--- src/rtl/pipe_ctrl_unit_if.sv ---
// Handshake bundle between the datapath (master) and the pipeline sequencer (slave).
interface pipe_ctrl_unit_if #(
  parameter int STAGES = 5
);
  localparam int SW = $clog2(STAGES);

  logic              i_rdy;
  logic              d_req;
  logic              d_rdy;
  logic              load_use;
  logic              hlt_dec;
  logic              redirect_vld;
  logic [SW-1:0]     redirect_src;

  logic              stall_pc;
  logic [STAGES-2:0] stall;
  logic [STAGES-2:0] flush;
  logic [STAGES-1:0] valid;
  logic              redirect_take;
  logic              hlt;
  logic              wdog_err;
  logic [15:0]       stall_cnt;

  modport master (
    output i_rdy, d_req, d_rdy, load_use, hlt_dec, redirect_vld, redirect_src,
    input  stall_pc, stall, flush, valid, redirect_take, hlt, wdog_err, stall_cnt
  );

  modport slave (
    input  i_rdy, d_req, d_rdy, load_use, hlt_dec, redirect_vld, redirect_src,
    output stall_pc, stall, flush, valid, redirect_take, hlt, wdog_err, stall_cnt
  );
endinterface

--- src/rtl/pipe_ctrl_unit.sv ---
// Pipeline sequencer: per-stage valid tracking, stall/flush/bubble arbitration,
// halt draining, D-memory stall watchdog and stall statistics.
module pipe_ctrl_unit #(
  parameter int STAGES    = 5,
  parameter int MEM_STAGE = 3,
  parameter int MAX_STALL = 255,
  parameter int SW        = $clog2(STAGES)
) (
  input  logic             clk,
  input  logic             rst,
  pipe_ctrl_unit_if.slave  bus
);
  localparam int WW = $clog2(MAX_STALL + 1);

  typedef enum logic [1:0] {ST_RUN, ST_DRAIN, ST_HALTED} state_t;

  state_t            state_reg;
  logic [STAGES-1:0] valid_reg;
  logic [STAGES-1:0] valid_next;
  logic              valid0_next;
  // halt_pos indexes the pipe register holding the HLT; reaching STAGES-1 means retired
  logic [STAGES-1:0] halt_pos_reg;
  logic              hlt_reg;
  logic              wdog_err_reg;
  logic [WW-1:0]     wdog_cnt_reg;
  logic [15:0]       stall_cnt_reg;

  logic              running;
  logic              dstall;
  logic              lu_hit;
  logic              src_ok;
  logic              src_frozen;
  logic              take;
  logic              resume;
  logic              halt_adv;
  logic              drain_start;
  logic [SW-1:0]     src;
  logic [SW-1:0]     halt_idx;
  logic              stall_pc_c;
  logic [STAGES-2:0] stall_c;
  logic [STAGES-2:0] flush_c;
  logic [STAGES-2:0] take_mask;

  assign src        = bus.redirect_src;
  assign running    = (state_reg != ST_HALTED);
  assign dstall     = running & bus.d_req & valid_reg[MEM_STAGE] & ~bus.d_rdy;
  assign lu_hit     = bus.load_use & valid_reg[1];
  assign src_ok     = (src != '0) && (src <= SW'(STAGES - 2));
  // Stages 0..MEM_STAGE are frozen while the data access is outstanding
  assign src_frozen = dstall && (src <= SW'(MEM_STAGE));
  assign take       = ~rst & running & bus.redirect_vld & src_ok & ~src_frozen;

  always_comb begin
    halt_idx = '0;
    for (int i = 0; i < STAGES; i++) begin
      if (halt_pos_reg[i]) halt_idx = SW'(i);
    end
  end

  assign resume = take && (state_reg == ST_DRAIN) && (src > halt_idx);

  generate
    for (genvar gi = 0; gi < STAGES - 1; gi++) begin : g_take_mask
      assign take_mask[gi] = (SW'(gi) < src);
    end
  endgenerate

  always_comb begin
    stall_pc_c = 1'b0;
    stall_c    = '0;
    flush_c    = '0;
    if (rst) begin
      stall_pc_c = 1'b1;
      flush_c    = '1;
    end else if (state_reg == ST_HALTED) begin
      stall_pc_c = 1'b1;
      stall_c    = '1;
    end else begin
      if (dstall) begin
        stall_pc_c               = 1'b1;
        stall_c[MEM_STAGE-1:0]   = '1;
        flush_c[MEM_STAGE]       = 1'b1;
      end else if (!take && lu_hit) begin
        stall_pc_c = 1'b1;
        stall_c[0] = 1'b1;
        flush_c[1] = 1'b1;
      end else if (!take && !bus.i_rdy) begin
        stall_pc_c = 1'b1;
        flush_c[0] = 1'b1;
      end
      if (state_reg == ST_DRAIN) stall_pc_c = 1'b1;
      // An accepted redirect squashes everything younger than its source
      if (take) begin
        flush_c = flush_c | take_mask;
        stall_c = stall_c & ~take_mask;
        if (state_reg == ST_RUN || resume) stall_pc_c = 1'b0;
      end
    end
  end

  always_comb begin
    if (state_reg == ST_HALTED)      valid0_next = valid_reg[0];
    else if (!stall_pc_c)            valid0_next = 1'b1;
    else if (state_reg == ST_DRAIN)  valid0_next = 1'b0;
    else                             valid0_next = valid_reg[0];
  end

  assign valid_next[0] = valid0_next;
  generate
    for (genvar gi = 1; gi < STAGES; gi++) begin : g_valid
      assign valid_next[gi] = flush_c[gi-1] ? 1'b0 :
                              stall_c[gi-1] ? valid_reg[gi] : valid_reg[gi-1];
    end
  endgenerate

  assign halt_adv    = ~|(halt_pos_reg[STAGES-2:0] & stall_c);
  assign drain_start = bus.hlt_dec & valid_reg[1] & ~stall_c[1] & ~flush_c[1];

  always_ff @(posedge clk) begin
    if (rst) begin
      state_reg     <= ST_RUN;
      valid_reg     <= '0;
      halt_pos_reg  <= '0;
      hlt_reg       <= 1'b0;
      wdog_err_reg  <= 1'b0;
      wdog_cnt_reg  <= '0;
      stall_cnt_reg <= '0;
    end else begin
      valid_reg <= valid_next;

      case (state_reg)
        ST_RUN: begin
          if (drain_start) begin
            state_reg    <= ST_DRAIN;
            halt_pos_reg <= {{(STAGES-2){1'b0}}, 2'b10};
          end
        end
        ST_DRAIN: begin
          if (resume) begin
            state_reg    <= ST_RUN;
            halt_pos_reg <= '0;
          end else if (halt_adv) begin
            halt_pos_reg <= halt_pos_reg << 1;
            if (halt_pos_reg[STAGES-2]) begin
              state_reg <= ST_HALTED;
              hlt_reg   <= 1'b1;
            end
          end
        end
        default: begin
          state_reg <= ST_HALTED;
        end
      endcase

      if (dstall) begin
        if (wdog_cnt_reg != WW'(MAX_STALL)) wdog_cnt_reg <= wdog_cnt_reg + 1'b1;
        if (wdog_cnt_reg == WW'(MAX_STALL - 1)) wdog_err_reg <= 1'b1;
      end else begin
        wdog_cnt_reg <= '0;
      end

      if (state_reg == ST_RUN && (stall_pc_c || (|flush_c)) && stall_cnt_reg != 16'hFFFF)
        stall_cnt_reg <= stall_cnt_reg + 16'd1;
    end
  end

  assign bus.stall_pc      = stall_pc_c;
  assign bus.stall         = stall_c;
  assign bus.flush         = flush_c;
  assign bus.valid         = valid_reg;
  assign bus.redirect_take = take;
  assign bus.hlt           = hlt_reg;
  assign bus.wdog_err      = wdog_err_reg;
  assign bus.stall_cnt     = stall_cnt_reg;
endmodule

--- src/flat_wrapper.sv ---
// flat-port wrapper written by rule: the top's interface ports become plain ports
module pipe_ctrl_unit_flat 
#(
  parameter int STAGES    = 5,
  parameter int MEM_STAGE = 3,
  parameter int MAX_STALL = 255,
  parameter int SW        = $clog2(STAGES)
)
  (clk, rst, bus_i_rdy, bus_d_req, bus_d_rdy, bus_load_use, bus_hlt_dec, bus_redirect_vld, bus_redirect_src, bus_stall_pc, bus_stall, bus_flush, bus_valid, bus_redirect_take, bus_hlt, bus_wdog_err, bus_stall_cnt);
  pipe_ctrl_unit_if #(.STAGES(STAGES)) bus_i ();
  input  logic clk;
  input  logic rst;
  input wire logic [$bits(bus_i.i_rdy)-1:0] bus_i_rdy;
  input wire logic [$bits(bus_i.d_req)-1:0] bus_d_req;
  input wire logic [$bits(bus_i.d_rdy)-1:0] bus_d_rdy;
  input wire logic [$bits(bus_i.load_use)-1:0] bus_load_use;
  input wire logic [$bits(bus_i.hlt_dec)-1:0] bus_hlt_dec;
  input wire logic [$bits(bus_i.redirect_vld)-1:0] bus_redirect_vld;
  input wire logic [$bits(bus_i.redirect_src)-1:0] bus_redirect_src;
  output wire logic [$bits(bus_i.stall_pc)-1:0] bus_stall_pc;
  output wire logic [$bits(bus_i.stall)-1:0] bus_stall;
  output wire logic [$bits(bus_i.flush)-1:0] bus_flush;
  output wire logic [$bits(bus_i.valid)-1:0] bus_valid;
  output wire logic [$bits(bus_i.redirect_take)-1:0] bus_redirect_take;
  output wire logic [$bits(bus_i.hlt)-1:0] bus_hlt;
  output wire logic [$bits(bus_i.wdog_err)-1:0] bus_wdog_err;
  output wire logic [$bits(bus_i.stall_cnt)-1:0] bus_stall_cnt;
  assign bus_i.i_rdy = bus_i_rdy;
  assign bus_i.d_req = bus_d_req;
  assign bus_i.d_rdy = bus_d_rdy;
  assign bus_i.load_use = bus_load_use;
  assign bus_i.hlt_dec = bus_hlt_dec;
  assign bus_i.redirect_vld = bus_redirect_vld;
  assign bus_i.redirect_src = bus_redirect_src;
  assign bus_stall_pc = bus_i.stall_pc;
  assign bus_stall = bus_i.stall;
  assign bus_flush = bus_i.flush;
  assign bus_valid = bus_i.valid;
  assign bus_redirect_take = bus_i.redirect_take;
  assign bus_hlt = bus_i.hlt;
  assign bus_wdog_err = bus_i.wdog_err;
  assign bus_stall_cnt = bus_i.stall_cnt;
  pipe_ctrl_unit #(.STAGES(STAGES), .MEM_STAGE(MEM_STAGE), .MAX_STALL(MAX_STALL), .SW(SW)) u_core (.clk(clk), .rst(rst), .bus(bus_i));
endmodule
--- config.mk ---
export PLATFORM = asap7
export DESIGN_NAME = pipe_ctrl_unit_flat
export DESIGN_NICKNAME = d
export VERILOG_FILES = /design/src/rtl/pipe_ctrl_unit_if.sv /design/src/rtl/pipe_ctrl_unit.sv /design/src/flat_wrapper.sv
export SDC_FILE = /design/constraint.sdc
export NUM_CORES = 1
export LEC_CHECK = 0
export BUFFER_PORTS_ARGS = -buffer_cell BUFx2_ASAP7_75t_R
export CORE_UTILIZATION = 61
export CORNER = TC
export DETAILED_ROUTE_END_ITERATION = 12
export PLACE_DENSITY_LB_ADDON = 0.2
export SLEW_MARGIN = 20
export SYNTH_ARGS = -nofsm -noshare
export SYNTH_HDL_FRONTEND = slang
export SYNTH_SLANG_ARGS = --single-unit
--- constraint.sdc ---
# times in ps, capacitances in fF
create_clock -name clk -period 780 [get_ports clk]
set_input_delay 78 -clock clk [delete_from_list [all_inputs] [get_ports clk]]
set_output_delay 78 -clock clk [all_outputs]
set_load 0.5 [all_outputs]
# Yosys cells after proc, flatten, opt, wreduce, memory -nomap -nowiden
# Cells that the tools add are included.
[totals]
register_bits = 38
inputBits = 11
wordCells = 123
[classes]
n_addsub = 2
magnitude_cmp = 6
eq_ne = 10
muxes = 43
n_bitwise = 24
n_reduce_logical = 27
[op_table]
columns = ["cell", "n"]
rows = [
  ["4-bit two-way mux", 6],
  ["2-bit two-way mux", 10],
  ["1-bit two-way mux", 19],
  ["16-bit by 1-bit adder with 16-bit output, second input constant", 1],
  ["16-bit != test, second input constant", 1],
  ["5-bit two-way mux", 3],
  ["1-bit bitwise AND", 11],
  ["5-bit case mux with 2 select lines", 1],
  ["2-bit OR reduction", 5],
  ["3-bit two-way mux", 3],
  ["1-bit NOT", 9],
  ["8-bit by 1-bit adder with 8-bit output, second input constant", 1],
  ["8-bit equality test, second input constant", 1],
  ["1-bit logical AND", 8],
  ["8-bit != test, second input constant", 1],
  ["4-bit OR reduction", 2],
  ["1-bit by 3-bit less-than comparator with 1-bit output, first input constant", 2],
  ["2-bit by 3-bit less-than comparator with 1-bit output, first input constant", 2],
  ["3-bit AND reduction", 2],
  ["3-bit by 4-bit bitwise AND with 4-bit output", 1],
  ["4-bit bitwise AND", 1],
  ["2-bit != test, second input constant", 2],
  ["4-bit NOT", 1],
  ["4-bit OR", 1],
  ["other kinds (15)", 18],
]

# Longest topological paths before layout
# Gate-level depths: netlist of the first run.
[logic_depth]
word_depth = 22
ltp_mapped = 10
ltp_nobuf = 8

# Worst setup path before layout of the first run
# Ideal clock, no wire load.
[synth_path]
path_kind = "register -> register"
startpoint = "reg u_core.stall_cnt_reg[2] (netlist: u_core.bus.stall_cnt[2])"
endpoint = "reg u_core.stall_cnt_reg[9] (netlist: u_core.bus.stall_cnt[9])"
setup_time_ps = 20.2
arrival_time_ps = 327.5
setup_slack_ps = 432.4
path_stages_with_launch = 9
n_path_buf = 1
path_cell_list = "DFFHQNx1 OR4x2 OR3x2 OR4x1 NAND2x1 AO31x2 BUFx6f OR3x1 AND3x2"
[synth_between]
elab_chain_cells = 2
elab_cells_between_ends = 3
classes_between = "add/sub: 1; eq/ne: 1; reduce/logical: 1"
[synth_rtl]
columns = ["element", "line", "source"]
rows = [
  ["from (decl)", "pipe_ctrl_unit.sv:26", "logic [15:0] stall_cnt_reg;"],
  ["from (signal assigned)", "pipe_ctrl_unit.sv:163", "stall_cnt_reg <= stall_cnt_reg + 16'd1;"],
  ["parallel branches: the longest is 2 deep, another holds 16-bit by 1-bit adder with 16-bit output", "n/a", ""],
]
# Several ways; the timed one is not identified.
# A chain may end at the register's enable or synchronous reset.

# Final worst setup path of the first run
[layout_path]
startpoint = "in rst"
endpoint = "out bus_stall_pc"
[layout_between]
elab_chain_cells = 15
elab_cells_between_ends = 19
classes_between = "mux: 8; bitwise: 5; reduce/logical: 6"
[layout_rtl]
columns = ["element", "line", "source"]
rows = [
  ["from (decl)", "flat_wrapper.sv:12", "input logic rst;"],
  ["1-bit NOT", "pipe_ctrl_unit.sv:51", "assign take = ~rst & running & bus.redirect_vld & src_ok & ~src_frozen;"],
  ["1-bit bitwise AND (4 in series)", "pipe_ctrl_unit.sv:51", ""],
  ["1-bit logical NOT", "pipe_ctrl_unit.sv:83, pipe_ctrl_unit.sv:87", ""],
  ["1-bit logical AND", "pipe_ctrl_unit.sv:87", "end else if (!take && !bus.i_rdy) begin"],
  ["1-bit two-way mux", "pipe_ctrl_unit.sv:87", ""],
  ["1-bit two-way mux", "pipe_ctrl_unit.sv:83", "end else if (!take && lu_hit) begin"],
  ["1-bit two-way mux", "pipe_ctrl_unit.sv:79", "if (dstall) begin"],
  ["1-bit two-way mux", "pipe_ctrl_unit.sv:91", "if (state_reg == ST_DRAIN) stall_pc_c = 1'b1;"],
  ["1-bit two-way mux", "pipe_ctrl_unit.sv:96", "if (state_reg == ST_RUN || resume) stall_pc_c = 1'b0;"],
  ["1-bit two-way mux", "pipe_ctrl_unit.sv:93", "if (take) begin"],
  ["1-bit two-way mux", "pipe_ctrl_unit.sv:75", "end else if (state_reg == ST_HALTED) begin"],
  ["1-bit two-way mux (*)", "pipe_ctrl_unit.sv:72", "if (rst) begin"],
  ["to (decl)", "flat_wrapper.sv:20", "output wire logic [$bits(bus_i.stall_pc)-1:0] bus_stall_pc;"],
]
# Mark *: on every way between the ends. The rest lies on a longest branch, timed or not.

==> flow_metrics.env, run 1 <==
export IMPL_yosys_area_top_type="DFFHQNx1"
export IMPL_final_antenna_net_count=0
export IMPL_numCtsBuffers=5
export IMPL_finalWirelength_um=558
export IMPL_cts_tree="done"
export IMPL_firstDrtPassIters=2
export IMPL_critical_path_max_fanout=20
export IMPL_clock_latency_ps=56
export IMPL_outcome="finished, final reports clean"
export IMPL_die_area_sq_um=83.9
export IMPL_start_util_pct=62.5
export IMPL_setup_viol_count_final=0
export IMPL_setup_tns_ps=0
export IMPL_synth_cells=256
export IMPL_hp_class="reg2reg"
export IMPL_avgViaCountPerCell=6.78
export IMPL_synth_top_cells_by_area="DFFHQNx1, INVx1, AO31x2, AND3x1, AO21x1"
export IMPL_vias=2352
export IMPL_cts_max_path_buffers=2
export IMPL_tightest_slew_ps=150
export IMPL_slew_violations=0
export IMPL_dp_hpwl_um=430
export IMPL_port_buffers=43
export IMPL_grt_use_total_pct=8.31
export IMPL_drc=0
export IMPL_area_delta_synth_final_pct=13.6
export IMPL_grt_pass1_vias=2160
export IMPL_fin_skew_ps=6.57
export IMPL_cts_hold_buffers=0
export IMPL_detail_route_wl_per_cell_um=1.61
export IMPL_worstPathRequired_ps=702
export IMPL_hold_viol=0
export IMPL_min_period_ps=446
export IMPL_coreArea_sq_um=50.0
export IMPL_rsz0062_at_grt="false"
export IMPL_grt_ovfl_total=0
export IMPL_ios=44
export IMPL_min_period_over_period_pct=57.2
export IMPL_synth_area_per_cell_sq_um=0.122
export IMPL_gp_congestion=0.539
export IMPL_async_flop_share_pct=0
export IMPL_synth_cell_types=33
export IMPL_layout_commonest_cell="BUFx2"
export IMPL_nets=305
export IMPL_rows=26
export IMPL_max_slew_margin_pct=53.2
export IMPL_fmax_ghz=2.24
export IMPL_power_density_nw_per_um2=2830
export IMPL_ys_warn_count=1
export IMPL_leakage_nw=32.6
export IMPL_cts_root_buf="BUFx2"
export IMPL_place_area_sq_um=34.9
export IMPL_ir_drop_mv=0.629
export IMPL_yosysTopAreaCellShare_pct=34.5
export IMPL_arrival_ps=368
export IMPL_drive_gt1_share_pct=36.6
export IMPL_ys_ff_latch=37
export IMPL_fp_dieW_um=9.16
export IMPL_cts_max_level=2
export IMPL_crit_path_start_kind="input port"
export IMPL_grt_pass1_wl_um=932
export IMPL_worstSetupPathType="in2out"
export IMPL_worstSetupEndpointType="output pin"
export IMPL_synth_fp_nets=267
export IMPL_syn_cell_area_sq_um=31.3
export IMPL_ys_flop_type="DFFHQNx1"
export IMPL_antenna_cells=0
export IMPL_seq_area_frac_synth_pct=34.5
export IMPL_first_iter_violations=68
export IMPL_cts_clk_slew_worst_paths_ps=39
export IMPL_grt_max_degree=21
export IMPL_cts_num_sinks=37
export IMPL_r2r_slack_ps=406
export IMPL_cts_setup_buffers=0
export IMPL_final_area_sq_um=35.5
export IMPL_drv_cap=0
export IMPL_post_cts_resized=0
export IMPL_final_cell_mix="BUFx2, INVx1, DFFHQNx1"
export IMPL_die_height_um=9.16
export IMPL_largest_register_ffs=16
==> cell families (layout without fill, tap and decap cells) <==
kind of cell	Yosys count	after routing	synth area share, %
AO/OA/AOI/OAI	67	67	27.8
XOR/XNOR	1	1	0.513
buffers and inverters	57	96	9.69
flip-flops	37	37	34.5
AND/OR/NAND/NOR	94	94	27.5
==> cell type report <==
| type | count | area, sq um |
|---|---|---|
| timing repair buffer | 43 | 3.13 |
| tap | 52 | 1.52 |
| fill | 290 | 14.5 |
| multi-input combinational | 162 | 17.5 |
| clock buffer | 5 | 0.365 |
| sequential | 37 | 10.8 |
| clock inverter | 3 | 0.262 |
| inverter | 45 | 2.00 |
==> routing by layer <==
layer,wire [um],share of wire (%),GRT usage [%]
M6,0,0,0
M5,11,2.0,1.90
M4,46,8.2,3.26
M7,0,0,0
M3,265,47,16.4
M2,235,42,18.6
==> worst max-delay path, cell delays in order <==
cell and delay, ps:
BUFx2 45, INVx1 89, OA21x2 48, AND4x1 38, AO22x2 31, INVx1 14
BUFx2 21
==> report_power, final <==
part / leakage, nW / internal (mW) / switching [mW] / total [mW]
clock: 0.648 / 0.00855 / 0.0217 / 0.0302
combinational: 23.8 / 0.00576 / 0.00649 / 0.0123
sequential: 8.13 / 0.0570 / 0.00109 / 0.0581
==> cell usage after synthesis, types with 2 or more instances <==
cell type,count
INVx1,44
DFFHQNx1,37
AND3x1,18
AO21x1,16
NOR2x1,16
OR3x1,15
AND2x2,12
OA211x2,10
AOI21x1,9
BUFx2,9
NAND2x1,9
OAI21x1,8
AO31x2,7
OA21x2,6
OR4x1,6
OR4x2,6
OR2x2,5
AOI211x1,3
AND3x2,2
AND4x1,2
AO221x1,2
BUFx6f,2
OA31x2,2
==> metrics by stage <==
stage               instances  setup slack, ps  hold slack [ps]  utilization, %  power [mW]
floorplan                 256              432             51.9               -      0.0699
global placement          339              324             53.9            69.8      0.0729
detailed placement        339              318             54.4            69.8      0.0729
CTS                       347              334             53.2            71.0       0.101
global route              347              319             55.8            71.0       0.103
finish                    347              334             52.9            71.0       0.101
==> final timing paths <==
path,startpoint,end,cells after the start
setup / recovery,rst,bus_stall_pc,7
hold / removal,u_core.bus.hlt$_SDFFE_PP0P_,u_core.bus.hlt$_SDFFE_PP0P_,1
setup reg to reg,u_core.bus.stall_cnt[2]$_SDFFE_PP0P_,u_core.bus.stall_cnt[13]$_SDFFE_PP0P_,7
hold reg to reg,u_core.bus.hlt$_SDFFE_PP0P_,u_core.bus.hlt$_SDFFE_PP0P_,1
No activity file was read; power rests on OpenSTA's default activity.
==> inputs of run 2 (changes only) <==
--- a/config.mk
+++ b/config.mk
@@ -6,7 +6,7 @@
 export NUM_CORES = 1
 export LEC_CHECK = 0
 export BUFFER_PORTS_ARGS = -buffer_cell BUFx2_ASAP7_75t_R
-export CORE_UTILIZATION = 61
+export CORE_UTILIZATION = 51
 export CORNER = TC
 export DETAILED_ROUTE_END_ITERATION = 12
 export PLACE_DENSITY_LB_ADDON = 0.2
==> constraint.sdc (replaced) <==
# times in ps, capacitances in fF
create_clock -name clk -period 380 [get_ports clk]
set_input_delay 38 -clock clk [delete_from_list [all_inputs] [get_ports clk]]
set_output_delay 38 -clock clk [all_outputs]
set_load 0.5 [all_outputs]
==> flow_metrics.env, run 2 (synthesized netlist as in run 1, its figures left out) <==
export IMPL_outcome="finished, final reports clean"
export IMPL_min_period_ps=348
export IMPL_cts_setup_buffers=0
export IMPL_worstPathRequired_ps=419
export IMPL_num_fill_cells=339
export IMPL_m3_length_um=247
export IMPL_fmax_ghz=2.88
export IMPL_first_iter_violations=24
export IMPL_die_height_um=9.83
export IMPL_hp_class="in2reg"
export IMPL_grt_max_degree=20
export IMPL_wl_m4_um=49
export IMPL_setup_tns_ps=0
export IMPL_leakage_nw=33.5
export IMPL_final_antenna_net_count=0
export IMPL_antenna_cells=0
export IMPL_slew_violations=0
export IMPL_cts_num_sinks=37
export IMPL_rows=28
export IMPL_wl_m2_um=222
export IMPL_die_area_sq_um=96.7
export IMPL_grt_ovfl_total=0
export IMPL_drive_gt1_share_pct=37.9
export IMPL_worstSetupPathType="reg2reg"
export IMPL_finalWirelength_um=535
export IMPL_drc=0
export IMPL_final_cell_mix="BUFx2, INVx1, DFFHQNx1"
export IMPL_largest_register_ffs=16
export IMPL_ios=44
export IMPL_dp_hpwl_um=428
export IMPL_post_cts_resized=0
export IMPL_avgViaCountPerCell=6.37
export IMPL_critical_path_max_fanout=18
export IMPL_min_period_over_period_pct=91.5
export IMPL_drv_cap=0
export IMPL_dp_cells=349
export IMPL_cts_clk_slew_worst_paths_ps=34
export IMPL_finalWorstSetupSlack_ps=32.3
export IMPL_cts_max_level=2
export IMPL_final_area_sq_um=36.1
export IMPL_layoutNonFillerInstCount=357
export IMPL_hold_slack_ps=28.4
export IMPL_dp_slack_ps=35.7
export IMPL_place_area_sq_um=35.5
export IMPL_power_mw=0.202
export IMPL_coreArea_sq_um=58.8
export IMPL_area_delta_synth_final_pct=15.5
export IMPL_fp_dieW_um=9.83
export IMPL_nets=311
export IMPL_final_util_pct=61.5
export IMPL_cts_root_buf="BUFx2"
export IMPL_setup_viol_count_final=0
export IMPL_hold_viol=0
export IMPL_grt_use_total_pct=6.93
export IMPL_cts_hold_buffers=0
export IMPL_fin_skew_ps=5.18
export IMPL_power_density_nw_per_um2=5600
export IMPL_cts_tree="done"
export IMPL_vias=2273
export IMPL_rsz0062_at_grt="false"
export IMPL_tightest_slew_ps=88.9
export IMPL_max_slew_margin_pct=72.2
export IMPL_cts_max_path_buffers=2
export IMPL_layout_commonest_cell="BUFx2"
export IMPL_clock_latency_ps=52
export IMPL_crit_path_start_kind="register"
export IMPL_grt_pass1_wl_um=898
export IMPL_firstDrtPassIters=3
export IMPL_gp_congestion=0.552
export IMPL_worstSetupEndpointType="register"
export IMPL_grt_pass1_vias=2194
export IMPL_start_util_pct=53.2
export IMPL_numCtsBuffers=5
export IMPL_arrival_ps=387
export IMPL_detail_route_wl_per_cell_um=1.50
export IMPL_port_buffers=43
export IMPL_ir_drop_mv=1.46
run 2: changes by cell type in the layout (fill, tap and decap cells not counted), sizes merged:
cell	before	now
INV	48	45
BUF	48	57
run 2: power by group:
group / leakage, nW / total [mW] / internal (mW) / switching [mW]
registers: 8.13 / 0.119 / 0.117 / 0.00206
logic: 24.9 / 0.0258 / 0.0123 / 0.0135
clock network: 0.546 / 0.0574 / 0.0211 / 0.0363
total: 33.5 / 0.202 / 0.151 / 0.0518
run 2: metal layers:
layer	part of all wire [%]	track usage [%]	up-vias
M7	0	0	-
M6	0	0	0
M5	3.0	2.08	0
M4	9.2	3.45	25
M3	46	13.6	96
M2	41	14.7	1187
M1	-	-	965
run 2: area by class of cell:
type | instances | area [sq um] | share of cell area, %
clock buffer | 8 | 0.583 | 1.61
inverter | 45 | 2.00 | 5.53
multi-input combinational | 162 | 17.5 | 48.3
sequential | 37 | 10.8 | 29.9
tap | 56 | 1.63 | 4.52
timing repair buffer | 49 | 3.66 | 10.1
run 2: final timing paths:
kind | startpoint | end | slack, ps | cells after the start
worst min register to register | u_core.bus.hlt$_SDFFE_PP0P_ | u_core.bus.hlt$_SDFFE_PP0P_ | 54 | 1
worst max register to register | u_core.bus.stall_cnt[2]$_SDFFE_PP0P_ | u_core.bus.stall_cnt[13]$_SDFFE_PP0P_ | 32 | 7
worst max-delay path | u_core.bus.stall_cnt[2]$_SDFFE_PP0P_ | u_core.bus.stall_cnt[13]$_SDFFE_PP0P_ | 32 | 7
worst min-delay path | bus_i_rdy | u_core.bus.valid[1]$_SDFFE_PP0N_ | 28 | 4
run 2: critical path, cell delays in order, from the launching register on:
cell and delay [ps]:
DFFHQNx1 69, OR4x2 51, OR3x2 47, OR4x1 46
NAND2x1 15, AO31x2 51, OR4x2 31, AND3x1 23
==> inputs of run 3 (changes only) <==
--- a/config.mk
+++ b/config.mk
@@ -10,6 +10,7 @@
 export CORNER = TC
 export DETAILED_ROUTE_END_ITERATION = 12
 export PLACE_DENSITY_LB_ADDON = 0.2
+export RECOVER_POWER = 50
 export SLEW_MARGIN = 20
 export SYNTH_ARGS = -nofsm -noshare
 export SYNTH_HDL_FRONTEND = slang
==> flow_metrics.env, run 3 (synthesized netlist as in run 1, its figures left out) <==
export IMPL_outcome="finished, final reports clean"
export IMPL_crit_path_start_kind="register"
export IMPL_coreArea_sq_um=58.8
export IMPL_grt_pass1_wl_um=898
export IMPL_cts_clk_slew_worst_paths_ps=34
export IMPL_timing_rr_end="u_core.bus.stall_cnt[13]$_SDFFE_PP0P_"
export IMPL_ir_drop_mv=1.46
export IMPL_final_antenna_net_count=0
export IMPL_final_util_pct=61.4
export IMPL_max_slew_margin_pct=72.2
export IMPL_area_delta_synth_final_pct=15.3
export IMPL_grt_use_m4_pct=3.45
export IMPL_detail_route_wl_per_cell_um=1.50
export IMPL_min_period_ps=348
export IMPL_power_mw=0.202
export IMPL_ios=44
export IMPL_fin_skew_ps=5.13
export IMPL_finalWirelength_um=535
export IMPL_busiest_layer="M2"
export IMPL_post_cts_resized=0
export IMPL_fmax_ghz=2.88
export IMPL_grt_use_total_pct=6.93
export IMPL_nets=311
export IMPL_grt_max_degree=20
export IMPL_port_buffers=43
export IMPL_slew_violations=0
export IMPL_cts_max_level=2
export IMPL_antenna_cells=0
export IMPL_multi_input_area_sq_um=17.5
export IMPL_grtUsagem2_pct=14.7
export IMPL_drc=0
export IMPL_final_cell_mix="BUFx2, INVx1, DFFHQNx1"
export IMPL_drive_gt1_share_pct=37.5
export IMPL_min_period_over_period_pct=91.5
export IMPL_dp_hpwl_um=428
export IMPL_vias=2261
export IMPL_clock_latency_ps=52
export IMPL_r2r_start="u_core.bus.stall_cnt[2]$_SDFFE_PP0P_"
export IMPL_cts_root_buf="BUFx2"
export IMPL_num_fill_cells=338
export IMPL_die_area_sq_um=96.7
export IMPL_cts_num_sinks=37
export IMPL_firstDrtPassIters=3
export IMPL_rsz0062_at_grt="false"
export IMPL_gp_congestion=0.552
export IMPL_largest_register_ffs=16
export IMPL_finalWorstSetupSlack_ps=32.4
export IMPL_cts_hold_buffers=0
export IMPL_setup_tns_ps=0
export IMPL_numCtsBuffers=5
export IMPL_first_iter_violations=24
export IMPL_wl_m4_um=49
export IMPL_layout_commonest_cell="BUFx2"
export IMPL_grt_pass1_vias=2194
export IMPL_r2r_slack_ps=32
export IMPL_cts_setup_buffers=0
export IMPL_critical_path_max_fanout=18
export IMPL_hp_class="in2reg"
export IMPL_worstSetupEndpointType="register"
export IMPL_worstSetupPathType="reg2reg"
export IMPL_m3_length_um=249
export IMPL_regArea_sq_um=10.8
export IMPL_avgViaCountPerCell=6.33
export IMPL_cts_tree="done"
export IMPL_hold_viol=0
export IMPL_arrival_ps=387
export IMPL_dp_slack_ps=35.7
export IMPL_drv_cap=0
export IMPL_rows=28
export IMPL_die_height_um=9.83
export IMPL_cp_endpoint="u_core.bus.stall_cnt[13]$_SDFFE_PP0P_"
export IMPL_fp_dieW_um=9.83
export IMPL_setup_viol_count_final=0
export IMPL_tightest_slew_ps=88.9
export IMPL_worstPathRequired_ps=419
export IMPL_final_area_sq_um=36.1
export IMPL_place_area_sq_um=35.5
export IMPL_cts_max_path_buffers=2
export IMPL_grt_ovfl_total=0
export IMPL_wl_m2_um=220
export IMPL_crit_start="u_core.bus.stall_cnt[2]$_SDFFE_PP0P_"
export IMPL_start_util_pct=53.2
export IMPL_r2r_cells=7
export IMPL_power_density_nw_per_um2=5600
export IMPL_use_m3_pct=13.6
export IMPL_leakage_nw=33.4
==> run 3: cell count changes in the layout (fill, tap and decap cells not counted) <==
cell    change
AO22x2      -1
AO22x1      +1
BUFx2       +2
BUFx3       -2
==> run 3: worst min-delay path by stage <==
stage	from	endpoint	slack, ps	cells past startpoint
final	bus_i_rdy	u_core.bus.valid[1]$_SDFFE_PP0N_	28	4
after CTS	bus_i_rdy	u_core.bus.valid[1]$_SDFFE_PP0N_	27	4
after detailed placement	u_core.bus.hlt$_SDFFE_PP0P_	u_core.bus.hlt$_SDFFE_PP0P_	55	1
after global routing	bus_i_rdy	u_core.bus.valid[1]$_SDFFE_PP0N_	28	4
after global placement	u_core.bus.wdog_err$_SDFFE_PP0P_	u_core.bus.wdog_err$_SDFFE_PP0P_	53	1
after floorplan	u_core.bus.wdog_err$_SDFFE_PP0P_	u_core.bus.wdog_err$_SDFFE_PP0P_	52	1
==> run 3: layout make-up <==
cell class	instances	area share, %
tap	56	4.53
timing repair buffer	49	10.1
clock buffer	8	1.62
sequential	37	29.9
inverter	45	5.54
multi-input combinational	162	48.4
==> run 3: through the flow <==
stage          instances  hold WS, ps
2_1_floorplan        256         51.9
3_3_place_gp         349         53.4
3_5_place_dp         349         54.7
4_1_cts              357         27.5
5_1_grt              357         28.4
6_report             357         28.5
==> run 3: routing by layer <==
layer	part of all wire, %	vias to the layer above
M4	9.2	25
M6	0	0
M3	47	91
M7	0	-
M2	41	1180
M5	3.0	0
M1	-	965
==> run 3: critical path, cell delays in order, from the launching register on <==
cell and delay [ps]:
DFFHQNx1 69, OR4x2 51, OR3x2 47, OR4x1 46
NAND2x1 15, AO31x2 51, OR4x2 31, AND3x1 23
==> run 3: where the power goes <==
group          switching (mW)  internal [mW]
Combinational          0.0134         0.0122
Sequential            0.00207          0.117
Clock                  0.0362         0.0211
Total                  0.0517          0.150
